### src/rtl/repack_pkg.sv
// repack_pkg: shared widths and FSM state type for fifo_repacketizer.
package repack_pkg;
    localparam int BYTE_W = 8;
    localparam int LEN_W  = 8;
    typedef enum logic [1:0] {IDLE, PAYLOAD, CKSUM} state_t;
endpackage

### src/rtl/repack_word_assembler.sv
// repack_word_assembler: packs popped bytes into lanes of one output word with keep mask.
module repack_word_assembler
    import repack_pkg::*;
#(
    parameter int OUT_BYTES = 4
) (
    input  logic                          clk,
    input  logic                          reset_n,
    input  logic                          start_i,
    input  logic                          wr_i,
    input  logic [BYTE_W-1:0]             byte_i,
    output logic [$clog2(OUT_BYTES)-1:0]  lane_o,
    output logic [BYTE_W*OUT_BYTES-1:0]   data_o,
    output logic [OUT_BYTES-1:0]          keep_o
);
    localparam int LW = $clog2(OUT_BYTES);
    localparam int DW = BYTE_W * OUT_BYTES;
    logic [LW-1:0]        lane_q, lane_d;
    logic [DW-1:0]        data_q, data_d;
    logic [OUT_BYTES-1:0] keep_q, keep_d;
    // A write into lane 0 always begins a fresh word, so stale lanes are dropped there.
    always_comb begin
        lane_d = start_i ? '0 : wr_i ? lane_q + LW'(1) : lane_q;
        data_d = wr_i ? ((lane_q == '0 ? '0 : data_q) | (DW'(byte_i) << {lane_q, 3'b000})) : data_q;
        keep_d = wr_i ? ((lane_q == '0 ? '0 : keep_q) | (OUT_BYTES'(1) << lane_q)) : keep_q;
    end
    always_ff @(posedge clk or negedge reset_n) begin
        if (!reset_n) begin
            lane_q <= '0;
            data_q <= '0;
            keep_q <= '0;
        end else begin
            lane_q <= lane_d;
            data_q <= data_d;
            keep_q <= keep_d;
        end
    end
    assign lane_o = lane_q;
    assign data_o = data_q;
    assign keep_o = keep_q;
endmodule

### src/rtl/fifo_repacketizer.sv
// fifo_repacketizer: length-prefixed byte packets from a FWFT FIFO into OUT_BYTES-wide words.
// Define REPACK_CHECKSUM_EN to expect and verify a trailing XOR checksum byte per packet.
module fifo_repacketizer
    import repack_pkg::*;
#(
    parameter int OUT_BYTES = 4
) (
    input  logic                        clk,
    input  logic                        reset_n,
    input  logic [BYTE_W-1:0]           fifo_data,
    input  logic                        fifo_empty,
    output logic                        fifo_rd_en,
    output logic [BYTE_W*OUT_BYTES-1:0] out_data,
    output logic [OUT_BYTES-1:0]        out_keep,
    output logic                        out_sop,
    output logic                        out_eop,
    output logic                        out_err,
    output logic                        out_valid,
    input  logic                        out_ready
);
    localparam int LW = $clog2(OUT_BYTES);
`ifdef REPACK_CHECKSUM_EN
    localparam state_t TAIL = CKSUM;
`else
    localparam state_t TAIL = IDLE;
`endif
    state_t           state_q, state_d;
    logic [LEN_W-1:0] rem_q, rem_d;
    logic             sop_pend_q, sop_pend_d, valid_q, valid_d, sop_q, sop_d, eop_q, eop_d;
    logic [LW-1:0]    lane;
    logic             pop, hdr, wr, last, emit_mid, emit_end, emit;
`ifdef REPACK_CHECKSUM_EN
    logic [BYTE_W-1:0] csum_q, csum_d;
    logic              zero_q, zero_d, err_q, err_d;
`endif
    always_ff @(posedge clk or negedge reset_n) begin
        if (!reset_n) state_q <= IDLE;
        else          state_q <= state_d;
    end
    always_comb begin
        state_d = state_q;
        case (state_q)
            IDLE:    if (hdr) state_d = (fifo_data != '0) ? PAYLOAD : TAIL;
            PAYLOAD: if (wr && last) state_d = TAIL;
            default: if (pop) state_d = IDLE;
        endcase
    end
    // Pops are gated by reset so the FIFO is never drained while we are held in reset.
    always_comb begin
        pop      = reset_n && !fifo_empty && (!valid_q || out_ready);
        hdr      = pop && state_q == IDLE;
        wr       = pop && state_q == PAYLOAD;
        last     = rem_q == LEN_W'(1);
        emit_mid = wr && lane == LW'(OUT_BYTES - 1) && !last;
`ifdef REPACK_CHECKSUM_EN
        emit_end = pop && state_q == CKSUM && !zero_q;
`else
        emit_end = wr && last;
`endif
        emit     = emit_mid || emit_end;
    end
    always_comb begin
        rem_d      = hdr ? fifo_data : wr ? rem_q - LEN_W'(1) : rem_q;
        sop_pend_d = hdr || (sop_pend_q && !emit);
        valid_d    = emit || (valid_q && !out_ready);
        sop_d      = emit ? sop_pend_q : sop_q;
        eop_d      = emit ? emit_end : eop_q;
    end
    always_ff @(posedge clk or negedge reset_n) begin
        if (!reset_n) begin
            rem_q      <= '0;
            sop_pend_q <= 1'b0;
            valid_q    <= 1'b0;
            sop_q      <= 1'b0;
            eop_q      <= 1'b0;
        end else begin
            rem_q      <= rem_d;
            sop_pend_q <= sop_pend_d;
            valid_q    <= valid_d;
            sop_q      <= sop_d;
            eop_q      <= eop_d;
        end
    end
`ifdef REPACK_CHECKSUM_EN
    // Empty packets still carry a checksum byte; its verdict is dropped since no word is emitted.
    always_comb begin
        csum_d = hdr ? '0 : wr ? csum_q ^ fifo_data : csum_q;
        zero_d = hdr ? fifo_data == '0 : zero_q;
        err_d  = emit ? (emit_end && fifo_data != csum_q) : err_q;
    end
    always_ff @(posedge clk or negedge reset_n) begin
        if (!reset_n) begin
            csum_q <= '0;
            zero_q <= 1'b0;
            err_q  <= 1'b0;
        end else begin
            csum_q <= csum_d;
            zero_q <= zero_d;
            err_q  <= err_d;
        end
    end
    assign out_err = err_q;
`else
    assign out_err = 1'b0;
`endif
    repack_word_assembler #(.OUT_BYTES(OUT_BYTES)) u_asm (
        .clk     (clk),
        .reset_n (reset_n),
        .start_i (hdr),
        .wr_i    (wr),
        .byte_i  (fifo_data),
        .lane_o  (lane),
        .data_o  (out_data),
        .keep_o  (out_keep)
    );
    assign fifo_rd_en = pop;
    assign out_valid  = valid_q;
    assign out_sop    = sop_q;
    assign out_eop    = eop_q;
endmodule

### config.mk
export PLATFORM = ihp-sg13g2
export DESIGN_NAME = fifo_repacketizer
export DESIGN_NICKNAME = d
export VERILOG_FILES = /design/src/rtl/repack_pkg.sv /design/src/rtl/repack_word_assembler.sv /design/src/rtl/fifo_repacketizer.sv
export SDC_FILE = /design/constraint.sdc
export NUM_CORES = 1
export LEC_CHECK = 0
export BUFFER_PORTS_ARGS = -buffer_cell sg13g2_buf_1
export CORE_ASPECT_RATIO = 1.75
export CORE_MARGIN = 20
export CORE_UTILIZATION = 40
export CTS_BUF_LIST = sg13g2_buf_8
export DETAILED_ROUTE_END_ITERATION = 16
export SLEW_MARGIN = 20
export SYNTH_ARGS = -nofsm -noshare
export SYNTH_HDL_FRONTEND = slang
export SYNTH_SLANG_ARGS = --single-unit
### constraint.sdc
create_clock -name clk -period 1.6 [get_ports clk]
set_clock_uncertainty 0.05 [all_clocks]
set_input_delay 0.08 -clock clk [delete_from_list [all_inputs] [get_ports clk]]
set_output_delay 0.08 -clock clk [all_outputs]
set_load 0.1 [all_outputs]
==> results.sh, run 1 <==
export IMPL_drive_gt1_frac=0.0519
export IMPL_detail_route_first_pass_iterations=4
export IMPL_die_w_microns=117
export IMPL_maxCapViolCount=0
export IMPL_grt_ovfl_total=0
export IMPL_cts_resized=0
export IMPL_insertion_delay_ns=0.17
export IMPL_antenna_found_initial=0
export IMPL_drc_errors=0
export IMPL_area_sequential_sq_mm=0.00250
export IMPL_ys_flop_type="dfrbpq_1"
export IMPL_status="finished clean"
export IMPL_yosys_warnings=1
export IMPL_area_delta_synth_final_pct=15.9
export IMPL_dp_hpwl_mm=6.74
export IMPL_fin_nets=298
export IMPL_dpl_cell_area_sq_mm=0.00453
export IMPL_min_period_over_period=0.772
export IMPL_relSlewSlack=0.825
export IMPL_cts_root_buf="buf_8"
export IMPL_powerDensity_mw_per_mm2=1120
export IMPL_worstPathRequired_ns=1.61
export IMPL_drv_fanout=0
export IMPL_core_area_sq_mm=0.00981
export IMPL_grt_usage=0.0612
export IMPL_cts_made_buffers=9
export IMPL_die_h_microns=174
export IMPL_fin_crit_ns=1.24
export IMPL_dp_worst_setup_slack_ns=0.294
export IMPL_grt_pass1_vias=1859
export IMPL_netlist_area_sq_mm=0.00412
export IMPL_syn_nets=227
export IMPL_multi_input_area_sq_mm=0.00146
export IMPL_ys_seq_elements=51
export IMPL_finalPower_w=0.00535
export IMPL_antenna_left=0
export IMPL_grt_max_degree=9
export IMPL_htree_levels=3
export IMPL_whs_ns=0.135
export IMPL_nWellTaps=0
export IMPL_setup_violations=0
export IMPL_viasPerCell=6.36
export IMPL_fillCellCount=591
export IMPL_fin_ws_ns=0.364
export IMPL_final_area_sq_mm=0.00477
export IMPL_max_clock_freq_mhz=809
export IMPL_place_congestion=0.493
export IMPL_crit_type="reg2reg"
export IMPL_peakVddDrop_v=0.0111
export IMPL_hold_viol=0
export IMPL_cp_max_fo=8
export IMPL_insertedDiodeCount=0
export IMPL_synth_seq_area_share=0.607
export IMPL_synth_cells=215
export IMPL_grt_pass1_wl_mm=13.4
export IMPL_row_count=34
export IMPL_io_buffers=51
export IMPL_min_path_type="in2reg"
export IMPL_wire_per_inst_microns=29.9
export IMPL_start_util=0.420
export IMPL_ios=53
export IMPL_wl_mm=8.65
export IMPL_tns_ns=0
export IMPL_cts_hold_buf=0
export IMPL_syn_area_per_cell_sq_um=19.1
export IMPL_leakage_nw=334
export IMPL_final_max_slew_viol_count=0
export IMPL_worst_slew_pin_slew_ns=0.440
export IMPL_postCtsSetupBuffers=0
export IMPL_worst_setup_path_start_kind="register"
export IMPL_arrival_ns=1.24
export IMPL_cts_clk_slew_worst_paths_ns=0.03
export IMPL_via_count=1837
export IMPL_first_iter_violations=76
export IMPL_synth_distinct_cells=29
export IMPL_cts_sinks=51
export IMPL_grt_setup_unrepaired="false"
export IMPL_tritoncts="done"
export IMPL_end_kind="register"
export IMPL_die_area_sq_mm=0.0203
export IMPL_cts_max_path_buffers=2
-- cells in the final DEF (no fill, tap or decap), drive strengths merged --
cell type | netlist | layout
or2 | 4 | 4
or4 | 2 | 2
buf | 11 | 80
nor2 | 25 | 25
and2 | 3 | 3
a22oi | 3 | 3
dfrbpq | 51 | 51
a221oi | 1 | 1
nand2b | 3 | 3
tielo | 1 | 1
nand2 | 16 | 16
and4 | 1 | 1
mux2 | 12 | 12
o21ai | 22 | 22
nor2b | 5 | 5
nand3 | 6 | 6
or3 | 2 | 2
inv | 6 | 11
a21oi | 20 | 20
nand4 | 3 | 3
nor3 | 8 | 8
nor4 | 6 | 6
a21o | 4 | 4
-- registers in the layout (all words and copies together), names as in the netlist --
name and count:
u_asm.keep_o 4, u_asm.data_o 32, state_q 1, u_asm.lane_o 2, sop_pend_q 1, out_sop 1, rem_q 8, out_valid 1
out_eop 1
-- synthesized netlist by cell type, types with 5 or more instances --
cell	n	area, sq um
dfrbpq_1	51	2500
nor2_1	25	181
o21ai_1	22	200
a21oi_1	20	181
nand2_1	16	116
mux2_1	12	218
buf_1	6	43.5
inv_1	6	32.7
nand3_1	6	54.4
nor3_1	6	54.4
nor4_1	5	54.4
-- cell type report --
cell class / instances / area share
timing repair buffer: 71 / 0.111
tie: 1 / 0.00152
inverter: 6 / 0.00685
clock inverter: 5 / 0.00571
clock buffer: 9 / 0.0445
sequential: 51 / 0.524
multi-input combinational: 146 / 0.306
-- logic make-up (layout without fill, tap and decap cells) --
kind of cell           count (synthesis)  count (layout)  synth area share
AND/OR/NAND/NOR                       84              84             0.185
other                                  1               1           0.00176
flip-flops                            51              51             0.607
buffers and inverters                 17              91            0.0366
multiplexers                          12              12            0.0529
AO/OA/AOI/OAI                         50              50             0.116
-- stage by stage --
stage / std cells / util
floorplan: 215 / -
detailed placement: 275 / 0.462
global placement: 275 / 0.462
finish: 289 / 0.486
CTS: 289 / 0.486
global route: 289 / 0.486
-- where the power goes --
part | switching (W) | internal [W]
sequential | 0.000169 | 0.00234
clock | 0.000306 | 0.000423
combinational | 0.00178 | 0.000335
-- worst max-delay path, cell delays in order, from the launching register on --
cell	delay (ns)
dfrbpq_1	0.24
nand2b_1	0.12
nor3_2	0.14
and2_1	0.17
buf_1	0.20
mux2_1	0.21
-- routing by layer --
metal   wire length [microns]  vias to the layer above  GRT usage
Metal5                      0                        -          0
Metal4                    267                        0          0
Metal3                   3350                       31     0.0800
Metal2                   5030                      866      0.178
Metal1                      -                      940          -
-- path summary, 6_finish.rpt --
| check | start | end | slack [ns] | depth (start not counted) |
|---|---|---|---|---|
| setup / recovery | state_q[0]$_DFFE_PN0P_ | u_asm.data_o[5]$_DFFE_PN0P_ | 0.36 | 5 |
| hold / removal | fifo_data[0] | u_asm.data_o[8]$_DFFE_PN0P_ | 0.13 | 3 |
| setup reg to reg | state_q[0]$_DFFE_PN0P_ | u_asm.data_o[5]$_DFFE_PN0P_ | 0.36 | 5 |
| hold reg to reg | u_asm.data_o[13]$_DFFE_PN0P_ | u_asm.data_o[13]$_DFFE_PN0P_ | 0.23 | 2 |
| max in group asynchronous | reset_n | u_asm.data_o[30]$_DFFE_PN0P_ | 0.56 | 4 |
| min in group asynchronous | reset_n | u_asm.keep_o[0]$_DFFE_PN0P_ | 0.17 | 1 |
No activity file was read; power rests on OpenSTA's default activity.
==> run 2, diff against run 1 <==
clock period = 1.25 ns   (was 1.6 ns; I/O delays follow)
==> run 2 against run 1 <==
Worst setup slack worse by 0.24 ns. Highest routed layer unchanged. Routed wire length fell by 0.19%. Non-clock buffer count grew 7. Largest power group unchanged. Global-route usage down 0.10 points. Sequential cell count is the same.
==> results.sh, run 2 (synthesis results as in run 1) <==
export IMPL_status="finished clean"
export IMPL_fillCellCount=584
export IMPL_end_kind="register"
export IMPL_finalPower_w=0.00687
export IMPL_worstPathRequired_ns=1.26
export IMPL_grt_setup_unrepaired="false"
export IMPL_power_switching_w=0.00290
export IMPL_grt_pass1_wl_mm=13.0
export IMPL_fin_cells=296
export IMPL_crit_type="reg2reg"
export IMPL_postCtsSetupBuffers=0
export IMPL_drive_gt1_frac=0.0642
export IMPL_seqPwrFrac=0.466
export IMPL_ios=53
export IMPL_via_count=1824
export IMPL_viasPerCell=6.16
export IMPL_io_buffers=51
export IMPL_wl_mm=8.63
export IMPL_drc_errors=0
export IMPL_combinationalPowerShare=0.396
export IMPL_grt_usage=0.0602
export IMPL_die_w_microns=117
export IMPL_insertedDiodeCount=0
export IMPL_drv_fanout=0
export IMPL_p_clk_frac=0.138
export IMPL_die_area_sq_mm=0.0203
export IMPL_final_common_cell="buf_1"
export IMPL_min_period_over_period=0.904
export IMPL_leakage_nw=331
export IMPL_cts_root_buf="buf_8"
export IMPL_dpl_cell_area_sq_mm=0.00460
export IMPL_placedCellCount=282
export IMPL_cts_made_buffers=9
export IMPL_min_path_type="in2reg"
export IMPL_cts_resized=0
export IMPL_die_h_microns=174
export IMPL_cts_hold_buf=0
export IMPL_maxCapViolCount=0
export IMPL_layout_common_cells="buf_1, dfrbpq_1, nor2_1"
export IMPL_relSlewSlack=0.826
export IMPL_detail_route_first_pass_iterations=4
export IMPL_tritoncts="done"
export IMPL_cts_max_path_buffers=2
export IMPL_first_iter_violations=96
export IMPL_cp_max_fo=8
export IMPL_worst_slew_pin_slew_ns=0.437
export IMPL_start_util=0.420
export IMPL_switching_share=0.422
export IMPL_peakVddDrop_v=0.0101
export IMPL_max_clock_freq_mhz=885
export IMPL_setup_violations=0
export IMPL_grt_pass1_vias=1841
export IMPL_arrival_ns=1.14
export IMPL_powerDensity_mw_per_mm2=1420
export IMPL_dp_hpwl_mm=6.75
export IMPL_internal_power_w=0.00397
export IMPL_grt_max_degree=9
export IMPL_htree_levels=3
export IMPL_antenna_left=0
export IMPL_final_area_sq_mm=0.00484
export IMPL_hold_viol=0
export IMPL_regToRegSetupSlack_ns=0.12
export IMPL_row_count=34
export IMPL_worst_setup_path_start_kind="register"
export IMPL_fin_crit_ns=1.13
export IMPL_nWellTaps=0
export IMPL_cts_sinks=51
export IMPL_final_max_slew_viol_count=0
export IMPL_place_congestion=0.494
export IMPL_wire_per_inst_microns=29.2
export IMPL_grt_ovfl_total=0
export IMPL_area_delta_synth_final_pct=17.6
export IMPL_fin_nets=305
export IMPL_cts_clk_slew_worst_paths_ns=0.03
export IMPL_core_area_sq_mm=0.00981
export IMPL_antenna_found_initial=0
export IMPL_tns_ns=0
export IMPL_largest_reg_flops=32
export IMPL_insertion_delay_ns=0.17
run 2: worst paths after layout:
check / startpoint / end / cells past startpoint
setup reg to reg: state_q[0]$_DFFE_PN0P_ / u_asm.data_o[5]$_DFFE_PN0P_ / 5
hold reg to reg: u_asm.data_o[11]$_DFFE_PN0P_ / u_asm.data_o[11]$_DFFE_PN0P_ / 2
min in group asynchronous: reset_n / out_valid$_DFF_PN0_ / 1
max in group asynchronous: reset_n / u_asm.data_o[29]$_DFFE_PN0P_ / 4
hold / removal: fifo_data[1] / u_asm.data_o[25]$_DFFE_PN0P_ / 3
setup / recovery: state_q[0]$_DFFE_PN0P_ / u_asm.data_o[5]$_DFFE_PN0P_ / 5
run 2: cell type report:
| type | instances | area [sq um] | area share |
|---|---|---|---|
| clock buffers | 9 | 212 | 0.0439 |
| clock inverters | 5 | 27.2 | 0.00562 |
| inverters | 6 | 34.5 | 0.00712 |
| multi-input cells | 146 | 1460 | 0.301 |
| flip-flops and latches | 51 | 2500 | 0.516 |
| tie cells | 1 | 7.26 | 0.00150 |
| repair buffers | 78 | 601 | 0.124 |
run 2: through the flow:
| step | util | setup slack (ns) | hold slack (ns) |
|---|---|---|---|
| after floorplan | - | 0.0936 | 0.110 |
| after global placement | 0.469 | 0.103 | 0.220 |
| after detailed placement | 0.469 | 0.0626 | 0.224 |
| after CTS | 0.494 | 0.103 | 0.114 |
| after global routing | 0.494 | 0.0185 | 0.123 |
| final | 0.494 | 0.120 | 0.119 |
run 2: critical path, cell delays in order (launching register included):
cell and delay [ns]:
dfrbpq_1 0.24, nand2b_1 0.11, nor3_2 0.10, and2_1 0.22, buf_8 0.14, mux2_1 0.16
run 2: routing by layer:
metal | vias to the layer above | GRT usage | routed length (microns)
Metal1 | 960 | - | -
Metal2 | 835 | 0.178 | 5150
Metal3 | 29 | 0.0766 | 3260
Metal4 | 0 | 0 | 227
Metal5 | - | 0 | 0
run 2: power by group through the flow:
stage	Clock (W)	Sequential [W]	Combinational (W)
after global routing	0.00101	0.00326	0.00285
final	0.000946	0.00320	0.00272
after detailed placement	0	0.00323	0.00275
after floorplan	0	0.00499	0.000473
after CTS	0.000960	0.00321	0.00275
after global placement	0	0.00322	0.00273
==> run 3, diff against run 2 <==
clock period = 1.27 ns   (was 1.25 ns; I/O delays follow)
==> run 3 against run 2 <==
Core utilization shrank 0.093 points. Register-to-register slack hardly changed. Power is 1.8% lower. Critical endpoint unchanged. Largest power group unchanged. Highest routed layer unchanged.
==> results.sh, run 3 (synthesis results as in run 1) <==
export IMPL_status="finished clean"
export IMPL_min_path_type="in2reg"
export IMPL_peakVddDrop_v=0.0122
export IMPL_antenna_found_initial=0
export IMPL_grt_usage=0.0608
export IMPL_row_count=34
export IMPL_tns_ns=0
export IMPL_relSlewSlack=0.824
export IMPL_viasPerCell=6.22
export IMPL_first_iter_violations=91
export IMPL_largest_reg_flops=32
export IMPL_place_congestion=0.497
export IMPL_grt_ovfl_total=0
export IMPL_max_clock_freq_mhz=874
export IMPL_via_count=1836
export IMPL_setup_violations=0
export IMPL_cts_made_buffers=9
export IMPL_final_common_cell="buf_1"
export IMPL_insertedDiodeCount=0
export IMPL_combinationalPowerShare=0.397
export IMPL_io_buffers=51
export IMPL_antenna_left=0
export IMPL_ios=53
export IMPL_drive_gt1_frac=0.0610
export IMPL_dp_hpwl_mm=6.74
export IMPL_die_w_microns=117
export IMPL_cp_max_fo=8
export IMPL_dpl_cell_area_sq_mm=0.00459
export IMPL_p_clk_frac=0.136
export IMPL_grt_setup_unrepaired="false"
export IMPL_drc_errors=0
export IMPL_crit_type="reg2reg"
export IMPL_seqPwrFrac=0.467
export IMPL_die_area_sq_mm=0.0203
export IMPL_internal_power_w=0.00391
export IMPL_wire_per_inst_microns=29.1
export IMPL_maxCapViolCount=0
export IMPL_min_period_over_period=0.901
export IMPL_detail_route_first_pass_iterations=4
export IMPL_grt_max_degree=9
export IMPL_cts_clk_slew_worst_paths_ns=0.03
export IMPL_worst_slew_pin_slew_ns=0.441
export IMPL_cts_resized=0
export IMPL_cts_sinks=51
export IMPL_htree_levels=3
export IMPL_fin_crit_ns=1.14
export IMPL_grt_pass1_vias=1899
export IMPL_cts_root_buf="buf_8"
export IMPL_grt_pass1_wl_mm=13.4
export IMPL_start_util=0.420
export IMPL_final_area_sq_mm=0.00483
export IMPL_switching_share=0.421
export IMPL_final_max_slew_viol_count=0
export IMPL_end_kind="register"
export IMPL_fin_nets=304
export IMPL_drv_fanout=0
export IMPL_die_h_microns=174
export IMPL_tritoncts="done"
export IMPL_core_area_sq_mm=0.00981
export IMPL_power_switching_w=0.00284
export IMPL_leakage_nw=333
export IMPL_area_delta_synth_final_pct=17.4
export IMPL_hold_viol=0
export IMPL_arrival_ns=1.15
export IMPL_insertion_delay_ns=0.17
export IMPL_layout_common_cells="buf_1, dfrbpq_1, nor2_1"
export IMPL_worst_setup_path_start_kind="register"
export IMPL_wl_mm=8.58
export IMPL_cts_max_path_buffers=2
export IMPL_worstPathRequired_ns=1.28
export IMPL_postCtsSetupBuffers=0
export IMPL_powerDensity_mw_per_mm2=1400
export IMPL_cts_hold_buf=0
export IMPL_nWellTaps=0
run 3: cell types whose count changed in the layout (fill, tap and decap cells not counted):
cell and delta:
buf_2 -1
run 3: area by class of cell:
| cell class | count | area [sq um] |
|---|---|---|
| multi-input cells | 146 | 1460 |
| clock buffers | 9 | 212 |
| inverters | 6 | 34.5 |
| fillers | 585 | 4980 |
| repair buffers | 77 | 591 |
| tie cells | 1 | 7.26 |
| clock inverters | 5 | 27.2 |
| flip-flops and latches | 51 | 2500 |
run 3: power groups by stage:
stage	clock (W)	combinational, W	sequential, W
floorplan	0	0.000465	0.00491
global placement	0	0.00269	0.00317
detailed placement	0	0.00271	0.00318
CTS	0.000934	0.00271	0.00316
global route	0.000993	0.00281	0.00320
finish	0.000919	0.00268	0.00315
run 3: worst paths after layout:
path | from | end | slack [ns] | depth (start not counted)
min in group asynchronous | reset_n | out_valid$_DFF_PN0_ | 0.14 | 1
max reg2reg | state_q[0]$_DFFE_PN0P_ | u_asm.data_o[5]$_DFFE_PN0P_ | 0.13 | 5
max | state_q[0]$_DFFE_PN0P_ | u_asm.data_o[5]$_DFFE_PN0P_ | 0.13 | 5
min reg2reg | u_asm.data_o[21]$_DFFE_PN0P_ | u_asm.data_o[21]$_DFFE_PN0P_ | 0.23 | 2
min | fifo_data[4] | u_asm.data_o[28]$_DFFE_PN0P_ | 0.13 | 3
max in group asynchronous | reset_n | u_asm.data_o[20]$_DFFE_PN0P_ | 0.46 | 3
run 3: metal layers:
metal / routed length [microns] / track usage / vias to the layer above / share of wire
Metal1: - / - / 952 / -
Metal3: 3350 / 0.0802 / 32 / 0.39
Metal2: 5090 / 0.175 / 852 / 0.59
Metal5: 0 / 0 / - / 0
Metal4: 146 / 0 / 0 / 0.017
run 3: metrics by stage:
| stage | total power, W | hold WS, ns | utilization | setup slack [ns] | instances |
|---|---|---|---|---|---|
| floorplan | 0.00538 | 0.111 | - | 0.114 | 215 |
| global placement | 0.00586 | 0.220 | 0.468 | 0.133 | 281 |
| detailed placement | 0.00588 | 0.224 | 0.468 | 0.0643 | 281 |
| CTS | 0.00680 | 0.120 | 0.493 | 0.119 | 295 |
| global route | 0.00701 | 0.137 | 0.493 | 0.0556 | 295 |
| finish | 0.00675 | 0.131 | 0.493 | 0.125 | 295 |
run 3: critical path, cell delays in order (launching register included):
cell and delay [ns]:
dfrbpq_1 0.24, nand2b_1 0.12, nor3_2 0.10, and2_1 0.23, buf_8 0.14, mux2_1 0.16
